==> config.mk <==
export PLATFORM = asap7
export DESIGN_NAME = traffic_light_monitor
export DESIGN_NICKNAME = d
export VERILOG_FILES = /design/src/rtl/traffic_light_monitor.sv
export SDC_FILE = /design/constraint.sdc
export NUM_CORES = 1
export LEC_CHECK = 0
export BUFFER_PORTS_ARGS = -buffer_cell BUFx3_ASAP7_75t_R
export CORE_ASPECT_RATIO = 1.75
export CORE_UTILIZATION = 56
export CORNER = WC
export DETAILED_ROUTE_END_ITERATION = 8
export HOLD_SLACK_MARGIN = 6.0
export PLACE_DENSITY = 0.77
export SETUP_SLACK_MARGIN = 50.0
export SLEW_MARGIN = 25
export SYNTH_ARGS = -nofsm -noshare
export SYNTH_HDL_FRONTEND = slang
export SYNTH_SLANG_ARGS = --single-unit
==> constraint.sdc <==
# times in ps, capacitances in fF
create_clock -name clk -period 540 [get_ports clk]
set_clock_uncertainty 20 [all_clocks]
set_input_delay 81 -clock clk [delete_from_list [all_inputs] [get_ports clk]]
set_output_delay 81 -clock clk [all_outputs]
set_load 2 [all_outputs]
==> src/rtl/traffic_light_monitor.sv <==
// -----------------------------------------------------------------------------
// traffic_light_monitor
//
// Passive checker placed beside the two-road traffic-light controller. It
// samples the six lamp lines and the controller mode input every clock. It
// locks onto the four-phase sequence P0 -> P1 -> P2 -> P3 -> P0 and flags
// these violations on sticky error bits:
//   - conflicting right-of-way
//   - lamp patterns that are not legal
//   - out-of-order phase changes
//   - phases that are too short or too long
// It also counts completed signal cycles. It never drives the lamps.
//
// Ports:
//   clk           single clock, all state on the rising edge
//   rst           asynchronous, active-high reset
//   clr_err       synchronous clear of all error flags (a new violation wins)
//   m             controller mode, 1 = maintenance/flash
//   r1,y1,g1      road 1 lamps
//   r2,y2,g2      road 2 lamps
//   phase         tracked phase 0..3, meaningful while in_sync = 1
//   in_sync       monitor is locked to the sequence
//   err_conflict  sticky: conflicting right-of-way seen
//   err_illegal   sticky: lamp pattern outside the four legal ones
//   err_sequence  sticky: legal pattern arrived out of order
//   err_dwell     sticky: phase shorter than its minimum or longer than MAX_DWELL
//   cycle_count   completed P3->P0 transitions, wraps at 2^CNT_W
// -----------------------------------------------------------------------------
module traffic_light_monitor #(
  parameter int MIN_GREEN  = 4,
  parameter int MIN_YELLOW = 2,
  parameter int MAX_DWELL  = 64,
  parameter int CNT_W      = 8
) (
  input  logic             clk,
  input  logic             rst,
  input  logic             clr_err,
  input  logic             m,
  input  logic             r1,
  input  logic             y1,
  input  logic             g1,
  input  logic             r2,
  input  logic             y2,
  input  logic             g2,
  output logic [1:0]       phase,
  output logic             in_sync,
  output logic             err_conflict,
  output logic             err_illegal,
  output logic             err_sequence,
  output logic             err_dwell,
  output logic [CNT_W-1:0] cycle_count
);

  localparam int DW = $clog2(MAX_DWELL + 2);

  localparam logic [DW-1:0] MIN_G_D = DW'(MIN_GREEN);
  localparam logic [DW-1:0] MIN_Y_D = DW'(MIN_YELLOW);
  localparam logic [DW-1:0] MAX_D   = DW'(MAX_DWELL);
  localparam logic [DW-1:0] SAT_D   = DW'(MAX_DWELL + 1);
  localparam logic [DW-1:0] ONE_D   = DW'(1);

  // Lamp patterns written {r1,y1,g1,r2,y2,g2}.
  localparam logic [5:0] PAT_P0 = 6'b001_100;
  localparam logic [5:0] PAT_P1 = 6'b010_100;
  localparam logic [5:0] PAT_P2 = 6'b100_001;
  localparam logic [5:0] PAT_P3 = 6'b100_010;

  typedef enum logic {SYNC, TRACK} state_t;

  state_t          state;
  logic [DW-1:0]   dwell;
  // Set for the phase we locked onto: its start was never observed, so its
  // length tells us nothing and it is exempt from both dwell limits.
  logic            first;

  logic [5:0]      pat;
  logic            legal;
  logic [1:0]      idx;
  logic            conflict;
  logic [1:0]      next_phase;
  logic [DW-1:0]   min_dwell;

  assign pat        = {r1, y1, g1, r2, y2, g2};
  assign next_phase = phase + 2'd1;
  // Odd phases are the yellow ones.
  assign min_dwell  = phase[0] ? MIN_Y_D : MIN_G_D;
  // Flash mode legitimately shows both yellows, so only green/green conflicts.
  assign conflict   = m ? (g1 & g2) : ((g1 | y1) & (g2 | y2));
  assign in_sync    = (state == TRACK);

  // NOTE: every output of a combinational block gets a default first, so no
  // path leaves it unassigned and no latch is inferred.
  always_comb begin
    legal = 1'b1;
    idx   = 2'd0;
    case (pat)
      PAT_P0:  idx = 2'd0;
      PAT_P1:  idx = 2'd1;
      PAT_P2:  idx = 2'd2;
      PAT_P3:  idx = 2'd3;
      default: legal = 1'b0;
    endcase
  end

  // NOTE: sequential state uses non-blocking assignments only, so every
  // right-hand side reads the value from before this edge.
  always_ff @(posedge clk or posedge rst) begin
    if (rst) begin
      state        <= SYNC;
      phase        <= 2'd0;
      dwell        <= '0;
      first        <= 1'b0;
      err_conflict <= 1'b0;
      err_illegal  <= 1'b0;
      err_sequence <= 1'b0;
      err_dwell    <= 1'b0;
      cycle_count  <= '0;
    end else begin
      // NOTE: the clear comes first, so a violation set later in this block
      // overrides it (the last non-blocking assignment wins).
      if (clr_err) begin
        err_conflict <= 1'b0;
        err_illegal  <= 1'b0;
        err_sequence <= 1'b0;
        err_dwell    <= 1'b0;
      end

      if (conflict) err_conflict <= 1'b1;

      if (m) begin
        // Flash mode: drop lock and check nothing beyond conflicts.
        state <= SYNC;
      end else begin
        case (state)
          SYNC: begin
            if (legal) begin
              state <= TRACK;
              phase <= idx;
              dwell <= ONE_D;
              first <= 1'b1;
            end
          end

          TRACK: begin
            if (!legal) begin
              err_illegal <= 1'b1;
              state       <= SYNC;
            end else if (idx == phase) begin
              if (dwell != SAT_D) dwell <= dwell + ONE_D;
              // dwell >= MAX now means dwell > MAX after this sample.
              if (!first && (dwell >= MAX_D)) err_dwell <= 1'b1;
            end else if (idx == next_phase) begin
              if (!first && (dwell < min_dwell)) err_dwell <= 1'b1;
              phase <= idx;
              dwell <= ONE_D;
              first <= 1'b0;
              if (phase == 2'd3) cycle_count <= cycle_count + 1'b1;
            end else begin
              // Out-of-order legal pattern: re-lock onto it.
              err_sequence <= 1'b1;
              phase        <= idx;
              dwell        <= ONE_D;
              first        <= 1'b1;
            end
          end

          default: state <= SYNC;
        endcase
      end
    end
  end

endmodule

; ---- Yosys cells after proc, flatten, opt, wreduce, memory -nomap -nowiden
; Cells that the tools add are included.
[totals]
regBits = 23
in_bits = 10
output_inout_bits = 15
[op_classes]
n_addsub = 3
n_lt_le_gt_ge = 2
n_eq_ne = 12
muxes = 40
n_bitwise = 7
n_reduce_logical = 8
[op_table]
columns = op, n
row1 = $mux 1, 28
row2 = $mux 7, 4
row3 = $pmux 7 s2, 1
row4 = $eq 6x6->1 const B, 2
row5 = $add 8x1->8 const B, 1
row6 = $reduce_and 4->1, 2
row7 = $add 7x1->7 const B, 1
row8 = $ge 7x7->1 const B, 1
row9 = $lt 7x3->1, 1
row10 = $ne 7x7->1 const B, 1
row11 = $eq 6x4->1 const B, 1
row12 = $eq 6x5->1 const B, 1
row13 = $mux 2, 3
row14 = $pmux 2 s3, 1
row15 = $reduce_and 6->1, 1
row16 = $eq 2x2->1, 2
row17 = $ne 2x2->1 const B, 2
row18 = $pmux 2 s2, 1
row19 = $reduce_or 4->1, 1
row20 = $mux 3, 1
row21 = $ne 3x2->1 const B, 1
row22 = $not 1->1, 3
row23 = $add 2x1->2 const B, 1
row24 = $and 1x1->1, 2
row25 = 7 further kinds, 9

; ---- Longest topological paths before layout
; Gate-level depths: netlist of run 1.
[depth]
ltp_word = 9
mapped_depth = 8
depth_no_buf = 6

; ---- Worst setup path before layout of run 1
; No wires, ideal clock.
[synth_timing]
path_type = input to register
from = in y2
to = reg cycle_count[7]
arrival_ps = 445.0
required_time_ps = 482.0
setup_slack_ps = 37.1
stages = 8
n_path_buf = 2
cell_sequence = XNOR2x1 -> OR5x1 -> BUFx6f -> AO21x1 -> OR5x1 -> BUFx6f -> OR4x1 -> XNOR2x1
[synth_between]
elab_chain_len = 5
elab_cells_between_ends = 11
[synth_rtl]
columns = item, line
row1 = from (decl), 43  ; input logic y2,
row2 = $eq 6x6->1 / $eq 6x5->1 (equally long branches), 96  ; case (pat)
row3 = $pmux 2 s3, 96
row4 = $eq 2x2->1, 148  ; end else if (idx == phase) begin
row5 = $not 1->1 (no line), --
row6 = $reduce_and 6->1 (no line) (*), --
row7 = to (signal assigned), 157  ; if (phase == 2'd3) cycle_count <= cycle_count + 1'b1;
row8 = to (decl), 51  ; output logic [CNT_W-1:0] cycle_count
; Mark *: on every way between the ends. The rest lies on a longest branch, timed or not.
; A chain may end at the register's enable or synchronous reset.

; ---- Final worst setup path of run 1
[layout_timing]
from = reg state, in the netlist in_sync
to = reg cycle_count[7]
[layout_between]
elab_chain_len = 1
[layout_rtl]
columns = item, line
row1 = from (decl), 70  ; state_t state;
row2 = from (signal assigned), 109  ; state <= SYNC;
row3 = from (signal assigned), 132  ; state <= SYNC;
row4 = from (signal assigned), 137  ; state <= TRACK;
row5 = $reduce_and 6->1 (no line), --
; Every way passes these cells.

==> results_dict.tcl, run 1 <==
set metrics [dict create \
    nets 205 \
    finalHoldViolCount 0 \
    die_h_microns 9.85 \
    synthCells 140 \
    synth_seq_cells 23 \
    maxSlewHeadroom_pct 50.2 \
    first_iter_violations 43 \
    area_delta_synth_final_pct 26.0 \
    synthTopCellsByArea "DFFASRHQNx1, INVx1, AO21x1, AND2x2, XNOR2x1" \
    cp.required_ps 564 \
    clk_latency_ps 71 \
    initial_utilization_pct 58.9 \
    max-vdd-ir-drop_mv 1.11 \
    via_per_inst 5.61 \
    cts-root-buf "BUFx2" \
    hold_class "input pin to flop" \
    tns_ps 0 \
    finalWeightedCongestion 0.535 \
    drv_slew 0 \
    synthArstFlopShare_pct 100 \
    vias 1403 \
    synth_ff_type "DFFASRHQNx1" \
    drc_errors 0 \
    rsz0062_at_grt "no" \
    ant_nets 0 \
    yosysTopAreaCell "DFFASRHQNx1" \
    grt_first_pass_wirelength_microns 617 \
    dp_hpwl_microns 307 \
    critical_path.cell_chain "OR2x4, AO21x1, OR5x1, OR4x1, XNOR2x1" \
    placementRows 28 \
    grt_pass1_vias 1392 \
    fin_crit_sh_pct 85.8 \
    worst-path-max-fanout 6 \
    path_buf_inv 0 \
    cap_viol_max_count 0 \
    synth_top_cell_area_share_pct 44.2 \
    netlist_area_sq_um 19.7 \
    design.die.area_sq_um 63.9 \
    start_kind "flop" \
    avgSynthCellArea_sq_um 0.141 \
    fillers 199 \
    crit_type "flop to flop" \
    status "completed" \
    wire_per_inst_microns 1.46 \
    worst_slew_pin_slew_ps 159 \
    overflow 0 \
    power.leakage_nw 277 \
    fin_crit_ps 463 \
    grt_max_degree 13 \
    dp.cells 245 \
    max_freq_mhz 2160 \
    die_x_microns 6.49 \
    yosysSeqAreaShare_pct 44.2 \
    place_area_sq_um 24.5 \
    grt_usage_pct 7.47 \
    yosysWarningCount 1 \
    drive_gt1_share_pct 32.0 \
    drtPass1Iterations 4 \
    dpl_worst_slack_ps 8.38 \
    arrival_ps 488 \
    crit_slowest_cell "DFFASRHQNx1" \
    powerDensity_nw_per_um2 2510 \
    yosysMostFrequentCell "INVx1" \
    io_buffers 24 \
    htreeDepth 1 \
    finalNonFillerCells 250 \
    multi_input_area_sq_um 9.21 \
    setup_slack_ps 76.6 \
    core_sq_um 33.5 \
    cts_tree "built" \
    clk_pin_slew_ps 59 \
    cp_top_family "simple AND/OR/NAND/NOR gates" \
    clock_sinks 23 \
    end_kind "flop" \
    synth_common_cells "INVx1, DFFASRHQNx1, AO21x1" \
    diodes 0 \
    setup_violations 0 \
    yosysUniqueCellTypes 32 \
    power_mw 0.0624 \
    register_area_sq_um 8.72 \
    cts_resized 0 \
    clockBufferDepth 2 \
    numCtsBuffers 3 \
    drt-total-wl_microns 366 \
    pin_count 25 \
    final_cell_area_sq_um 24.9 \
    worst_path_largest_cell_delay_ps 116 \
]
## registers in the layout, indices dropped and copies added (netlist names)
signal and count:
err_sequence 1, phase 2, err_dwell 1, first 1, err_illegal 1, dwell 7
cycle_count 8, err_conflict 1, in_sync 1
## per-stage QoR
stage / utilization (%) / hold slack, ps
after CTS: 74.3 / 10.3
final: 74.3 / 10.3
after global routing: 74.3 / 7.48
after detailed placement: 73.2 / 65.1
after global placement: 73.2 / 63.2
after floorplan: - / 50.6
## worst paths after layout
| path | slack, ps | cells after the start | startpoint | end |
|---|---|---|---|---|
| min in group asynchronous | 14 | 2 | rst | dwell[6] |
| hold / removal | 10 | 3 | clr_err | err_sequence |
| setup reg to reg | 77 | 5 | in_sync | cycle_count[7] |
| hold reg to reg | 63 | 1 | err_sequence | err_sequence |
| setup / recovery | 77 | 5 | in_sync | cycle_count[7] |
| max in group asynchronous | 356 | 3 | rst | cycle_count[2] |
## report_power, final
group          total (mW)  internal [mW]  switching [mW]
clock              0.0174        0.00589          0.0115
sequential         0.0307         0.0284         0.00223
combinational      0.0144        0.00634         0.00779
## cells by family after synthesis
family          Yosys count  synth area share, %
compound gates           34                 19.2
xor+xnor                  9                 7.69
buf+inv                  33                 8.87
flops                    23                 44.2
other cells               1                0.222
simple gates             40                 19.8
## repair_timing
item / 4_1_cts / 5_1_grt
setup buffers: 0 / 0
hold endpoints to repair: 1 / 0
hold buffers: 1 / 0
## cell type report
type	instances	area share [%]
tie	23	4.05
inverter	29	5.28
timing repair buffer	32	10.8
clock buffer	4	1.17
sequential	23	35.1
tap	56	6.57
multi-input combinational	83	37.1
## placed cells by master (no fill, tap or decap), types with 2 or more instances in the layout
cell type	n
OR4x2	2
OA21x2	3
OAI21x1	4
BUFx2	12
OR4x1	3
AND3x1	6
XNOR2x1	5
INVx2	3
AND4x1	2
AO22x1	5
AO32x1	3
XNOR2x2	4
AOI21x1	4
DFFASRHQNx1	23
INVx1	26
BUFx3	24
NOR2x1	5
OR3x1	4
OR5x1	2
AO21x1	11
TIEHIx1	23
AND2x2	10
## worst register-to-register path, stage by stage, from the launching register on
cell	delay, ps
DFFASRHQNx1	116
OR2x4	61
AO21x1	42
OR5x1	103
OR4x1	73
XNOR2x1	21
## metal layers
metal	share of wire [%]	GRT usage, %	wire, microns
M2	33	14.5	120
M3	55	16.6	203
M4	7.4	1.98	27
M5	3.8	3.02	14
M6	0	0	0
M7	0	0	0
Power figures use the tool's default switching activity.
==> run 2: changes to the inputs <==
--- a/config.mk
+++ b/config.mk
@@ -5,13 +5,14 @@
 export SDC_FILE = /design/constraint.sdc
 export NUM_CORES = 1
 export LEC_CHECK = 0
+export ABC_AREA = 1
 export BUFFER_PORTS_ARGS = -buffer_cell BUFx3_ASAP7_75t_R
 export CORE_ASPECT_RATIO = 1.75
-export CORE_UTILIZATION = 56
+export CORE_UTILIZATION = 58
 export CORNER = WC
 export DETAILED_ROUTE_END_ITERATION = 8
 export HOLD_SLACK_MARGIN = 6.0
-export PLACE_DENSITY = 0.77
+export PLACE_DENSITY = 0.78
 export SETUP_SLACK_MARGIN = 50.0
 export SLEW_MARGIN = 25
 export SYNTH_ARGS = -nofsm -noshare
==> results_dict.tcl, run 2 <==
set metrics [dict create \
    arrival_ps 488 \
    m3_usage_pct 17.1 \
    io_buffers 24 \
    hold_ws_ps 11.2 \
    cp.required_ps 567 \
    yosysSeqAreaShare_pct 35.5 \
    cts-root-buf "BUFx2" \
    hold_class "input pin to flop" \
    finalHoldViolCount 0 \
    regMostFlops "cycle_count" \
    dpl_worst_slack_ps 41.6 \
    yosysMostFrequentCell "INVx1" \
    core_sq_um 40.7 \
    die_h_microns 10.6 \
    numCtsBuffers 3 \
    start_kind "flop" \
    max-vdd-ir-drop_mv 1.48 \
    yosysTopAreaCell "DFFASRHQNx1" \
    clk_pin_slew_ps 60 \
    grt_first_pass_wirelength_microns 684 \
    power.leakage_nw 312 \
    powerDensity_nw_per_um2 2760 \
    area_delta_synth_final_pct 21.9 \
    crit_slowest_cell "DFFASRHQNx1" \
    worst_path_largest_cell_delay_ps 135 \
    m2_usage_pct 14.0 \
    m4_usage_pct 1.06 \
    cap_viol_max_count 0 \
    tns_ps 0 \
    ant_nets 0 \
    synth_ff_type "DFFASRHQNx1" \
    cp_top_family "flip-flops" \
    fin_crit_ps 462 \
    synth_top_cell_area_share_pct 35.5 \
    wire_per_inst_microns 1.28 \
    nets 262 \
    drt-total-wl_microns 402 \
    drtPass1Iterations 2 \
    pin_count 25 \
    vias 1690 \
    first_iter_violations 16 \
    maxSlewHeadroom_pct 52.5 \
    synthTopCellsByArea "DFFASRHQNx1, NAND2x1, NOR2x1, INVx1, NOR2x2" \
    design.die.area_sq_um 73.4 \
    avgSynthCellArea_sq_um 0.123 \
    dp_hpwl_microns 338 \
    worst-path-max-fanout 7 \
    initial_utilization_pct 60.4 \
    clockBufferDepth 2 \
    yosysWarningCount 1 \
    placementRows 31 \
    power_mw 0.0825 \
    htreeDepth 1 \
    grt.busiest_layer "M3" \
    worst_slew_pin_slew_ps 152 \
    setup_slack_ps 78.4 \
    reg.largest.list "cycle_count: 8 flops, dwell: 7 flops, phase: 2 flops" \
    synthArstFlopShare_pct 100 \
    synth_seq_cells 23 \
    die_x_microns 6.92 \
    final_core_util_pct 73.6 \
    clk_latency_ps 72 \
    end_kind "flop" \
    path_buf_inv 1 \
    cts_tree "built" \
    drive_gt1_share_pct 24.7 \
    via_per_inst 5.40 \
    cts_setup_buffers 0 \
    synthCells 200 \
    grt_usage_pct 7.13 \
    largest_reg_flops 8 \
    overflow 0 \
    synth_common_cells "INVx1, NAND2x1, DFFASRHQNx1, NOR2x1, AND3x1" \
    netlist_area_sq_um 24.6 \
    drc_errors 0 \
    rsz0062_at_grt "no" \
    clock_sinks 23 \
    grt_pass1_vias 1615 \
    finalWeightedCongestion 0.520 \
    layout_common_cells "INVx1, NAND2x1, BUFx3" \
    diodes 0 \
    status "completed" \
    critical_path.cell_chain "INVx2, OAI21x1, AOI21x1, NOR2x2, AND3x1, XOR2x2" \
    grt_max_degree 24 \
    yosysUniqueCellTypes 24 \
    fin_crit_sh_pct 85.5 \
    drv_slew 0 \
    max_freq_mhz 2170 \
    crit_type "flop to flop" \
    setup_violations 0 \
]
## run 2: cell types whose count changed in the layout (fill, tap and decap cells not counted), sizes merged, moves of 9 or more
cell   before  now
INV        29   43
XNOR2       9    0
NOR2        5   32
NAND2       1   41
## run 2: worst register-to-register path: stages (launching register included)
cell,delay [ps]
DFFASRHQNx1,135
INVx2,49
OAI21x1,30
AOI21x1,50
NOR2x2,50
AND3x1,47
XOR2x2,56
## run 2: what timing repair did
item                                    4_1_cts  5_1_grt
resized for setup                             0        1
hold buffers                                  1        0
hold endpoints to repair                      1        0
endpoints found under the setup margin        0        5
## run 2: final cells by class
cell class              count  area, sq um
inverters                  43         1.98
multi-input cells         131         13.7
clock buffers               4        0.423
well taps                  62         1.81
fillers                   245         10.7
repair buffers             27         2.32
flip-flops and latches     23         8.72
tie cells                  23         1.01
## run 2: metrics by stage
stage          instance area, sq um  cells
6_report                       29.9    313
5_1_grt                        29.9    313
4_1_cts                        29.9    313
3_5_place_dp                   29.4    308
3_3_place_gp                   29.4    308
2_1_floorplan                  25.5    222
## run 2: per-layer routing
layer / wire length (microns) / vias up
M7: 0 / -
M5: 8 / 0
M6: 0 / 0
M4: 17 / 13
M2: 146 / 925
M1: - / 689
M3: 228 / 63
## run 2: kinds of logic (layout without fill, tap and decap cells)
kind of cell	after synthesis	count (layout)	share of synthesized area, %
other	1	23	0.178
buffers and inverters	45	74	8.61
DFF	23	23	35.5
AOI/OAI and AO/OA	26	26	11.3
and+or+nand+nor	101	101	41.8
xor gates and xnor gates	4	4	2.61
## run 2: where the power goes
part | internal, mW | switching (mW)
Clock | 0.0106 | 0.0117
Sequential | 0.0286 | 0.00287
Combinational | 0.0108 | 0.0176
## run 2: final timing paths
path / from / depth (start not counted) / to / slack, ps
setup / recovery: phase[0] / 6 / cycle_count[7] / 78
hold / removal: clr_err / 3 / err_sequence / 11
setup reg to reg: phase[0] / 6 / cycle_count[7] / 78
hold reg to reg: err_sequence / 1 / err_sequence / 62
max in group asynchronous: rst / 3 / err_sequence / 422
min in group asynchronous: rst / 3 / cycle_count[7] / 35
==> run 3: changes to the inputs <==
==> constraint.sdc (replaced) <==
# times in ps, capacitances in fF
create_clock -name clk -period 540 [get_ports clk]
set_clock_uncertainty 20 [all_clocks]
set_input_delay 27 -clock clk [delete_from_list [all_inputs] [get_ports clk]]
set_output_delay 27 -clock clk [all_outputs]
set_load 2 [all_outputs]
==> results_dict.tcl, run 3 (same netlist as run 2, synthesis figures left out) <==
set metrics [dict create \
    final_core_util_pct 75.2 \
    first_iter_violations 24 \
    critical_path.cell_chain "INVx2, OAI21x1, AOI21x1, NOR2x2, AND3x1, XOR2x2" \
    grt_pass1_vias 1729 \
    finalWeightedCongestion 0.555 \
    end_kind "flop" \
    pin_count 25 \
    register_area_sq_um 8.72 \
    cp_top_family "flip-flops" \
    die_h_microns 10.6 \
    drv_slew 0 \
    drc_errors 0 \
    numCtsBuffers 3 \
    max_freq_mhz 2180 \
    start_kind "flop" \
    design.die.area_sq_um 73.4 \
    ant_nets 0 \
    finalHoldViolCount 0 \
    hold_class "input pin to asynchronous set/reset pin" \
    dp_hpwl_microns 346 \
    fin_crit_sh_pct 85.1 \
    htreeDepth 1 \
    setup_slack_ps 80.6 \
    overflow 0 \
    regMostFlops "cycle_count" \
    vias 1727 \
    largest_reg_flops 8 \
    status "completed" \
    powerDensity_nw_per_um2 2730 \
    clk_latency_ps 72 \
    clk_pin_slew_ps 61 \
    cts_tree "built" \
    m2_length_microns 141 \
    cp.required_ps 567 \
    die_x_microns 6.92 \
    startpoint "phase[0]" \
    path_buf_inv 1 \
    worst-path-max-fanout 7 \
    nets 271 \
    core_sq_um 40.7 \
    maxSlewHeadroom_pct 50.2 \
    clock_sinks 23 \
    setup_violations 0 \
    io_buffers 24 \
    clockBufferDepth 2 \
    top_layer_used "M5" \
    route.m4.wl_microns 23 \
    worst_slew_pin_slew_ps 159 \
    power.leakage_nw 321 \
    wl_m3_microns 245 \
    fillers 249 \
    tns_ps 0 \
    multi_input_area_sq_um 13.7 \
    via_per_inst 5.36 \
    initial_utilization_pct 60.4 \
    diodes 0 \
    reg.largest.list "cycle_count: 8 flops, dwell: 7 flops, phase: 2 flops" \
    drtPass1Iterations 4 \
    crit_slowest_cell "DFFASRHQNx1" \
    timing.rr.start "phase[0]" \
    rsz0062_at_grt "no" \
    wire_per_inst_microns 1.30 \
    drive_gt1_share_pct 27.3 \
    area_delta_synth_final_pct 24.6 \
    grt_usage_pct 7.48 \
    drt-total-wl_microns 417 \
    max-vdd-ir-drop_mv 1.36 \
    arrival_ps 486 \
    grt_first_pass_wirelength_microns 718 \
    worst_path_largest_cell_delay_ps 135 \
    grt_max_degree 24 \
    placementRows 31 \
    dpl_worst_slack_ps 73.0 \
    cap_viol_max_count 0 \
    layout_common_cells "INVx1, NAND2x1, BUFx3" \
    crit_type "flop to flop" \
    fin_crit_ps 459 \
    cts-root-buf "BUFx2" \
]
[run 3: through the flow]
step	cells	area (sq um)	hold WS (ps)	power [mW]
final	322	30.6	7.22	0.0835
after detailed placement	308	29.4	21.7	0.0607
after floorplan	222	25.5	-3.36	0.0540
after CTS	322	30.6	9.23	0.0834
after global routing	322	30.6	10.1	0.0862
after global placement	308	29.4	21.6	0.0606
[run 3: report_power, final]
group          leakage, nW  switching, mW  internal [mW]
combinational          267         0.0177         0.0115
sequential            47.2        0.00289         0.0286
clock                 7.07         0.0118         0.0106
[run 3: final timing paths]
path	depth (start not counted)	end	slack, ps
max	6	cycle_count[7]	81
min	4	cycle_count[5]	7
max reg2reg	6	cycle_count[7]	81
min reg2reg	2	err_illegal	78
max in group asynchronous	4	cycle_count[2]	446
min in group clk	5	err_illegal	22
[run 3: worst register-to-register path, delay by kind of cell, from the launching register on]
family / cells / stage delay, ps
compound gates: 2 / 77
xor+xnor: 1 / 56
flops: 1 / 135
buf+inv: 1 / 49
simple gates: 2 / 98
[run 3: final cells by class]
| cell class | count | share of cell area (%) |
|---|---|---|
| Sequential cell | 23 | 28.5 |
| Tie cell | 23 | 3.29 |
| Clock buffer | 4 | 1.38 |
| Tap cell | 62 | 5.91 |
| Multi-Input combinational cell | 131 | 44.7 |
| Inverter | 43 | 6.48 |
| Timing Repair Buffer | 36 | 9.72 |
[run 3: what timing repair did]
item / 4_1_cts / 5_1_grt
endpoints found under the setup margin: 0 / 2
hold endpoints to repair: 28 / 0
setup buffers: 0 / 0
hold buffers: 10 / 0
gates resized for setup: 0 / 1
[run 3: routing by layer]
| layer | track usage (%) | vias up |
|---|---|---|
| M2 | 13.7 | 937 |
| M1 | - | 707 |
| M6 | 0 | 0 |
| M7 | 0 | - |
| M5 | 1.77 | 0 |
| M3 | 18.5 | 68 |
| M4 | 1.61 | 15 |
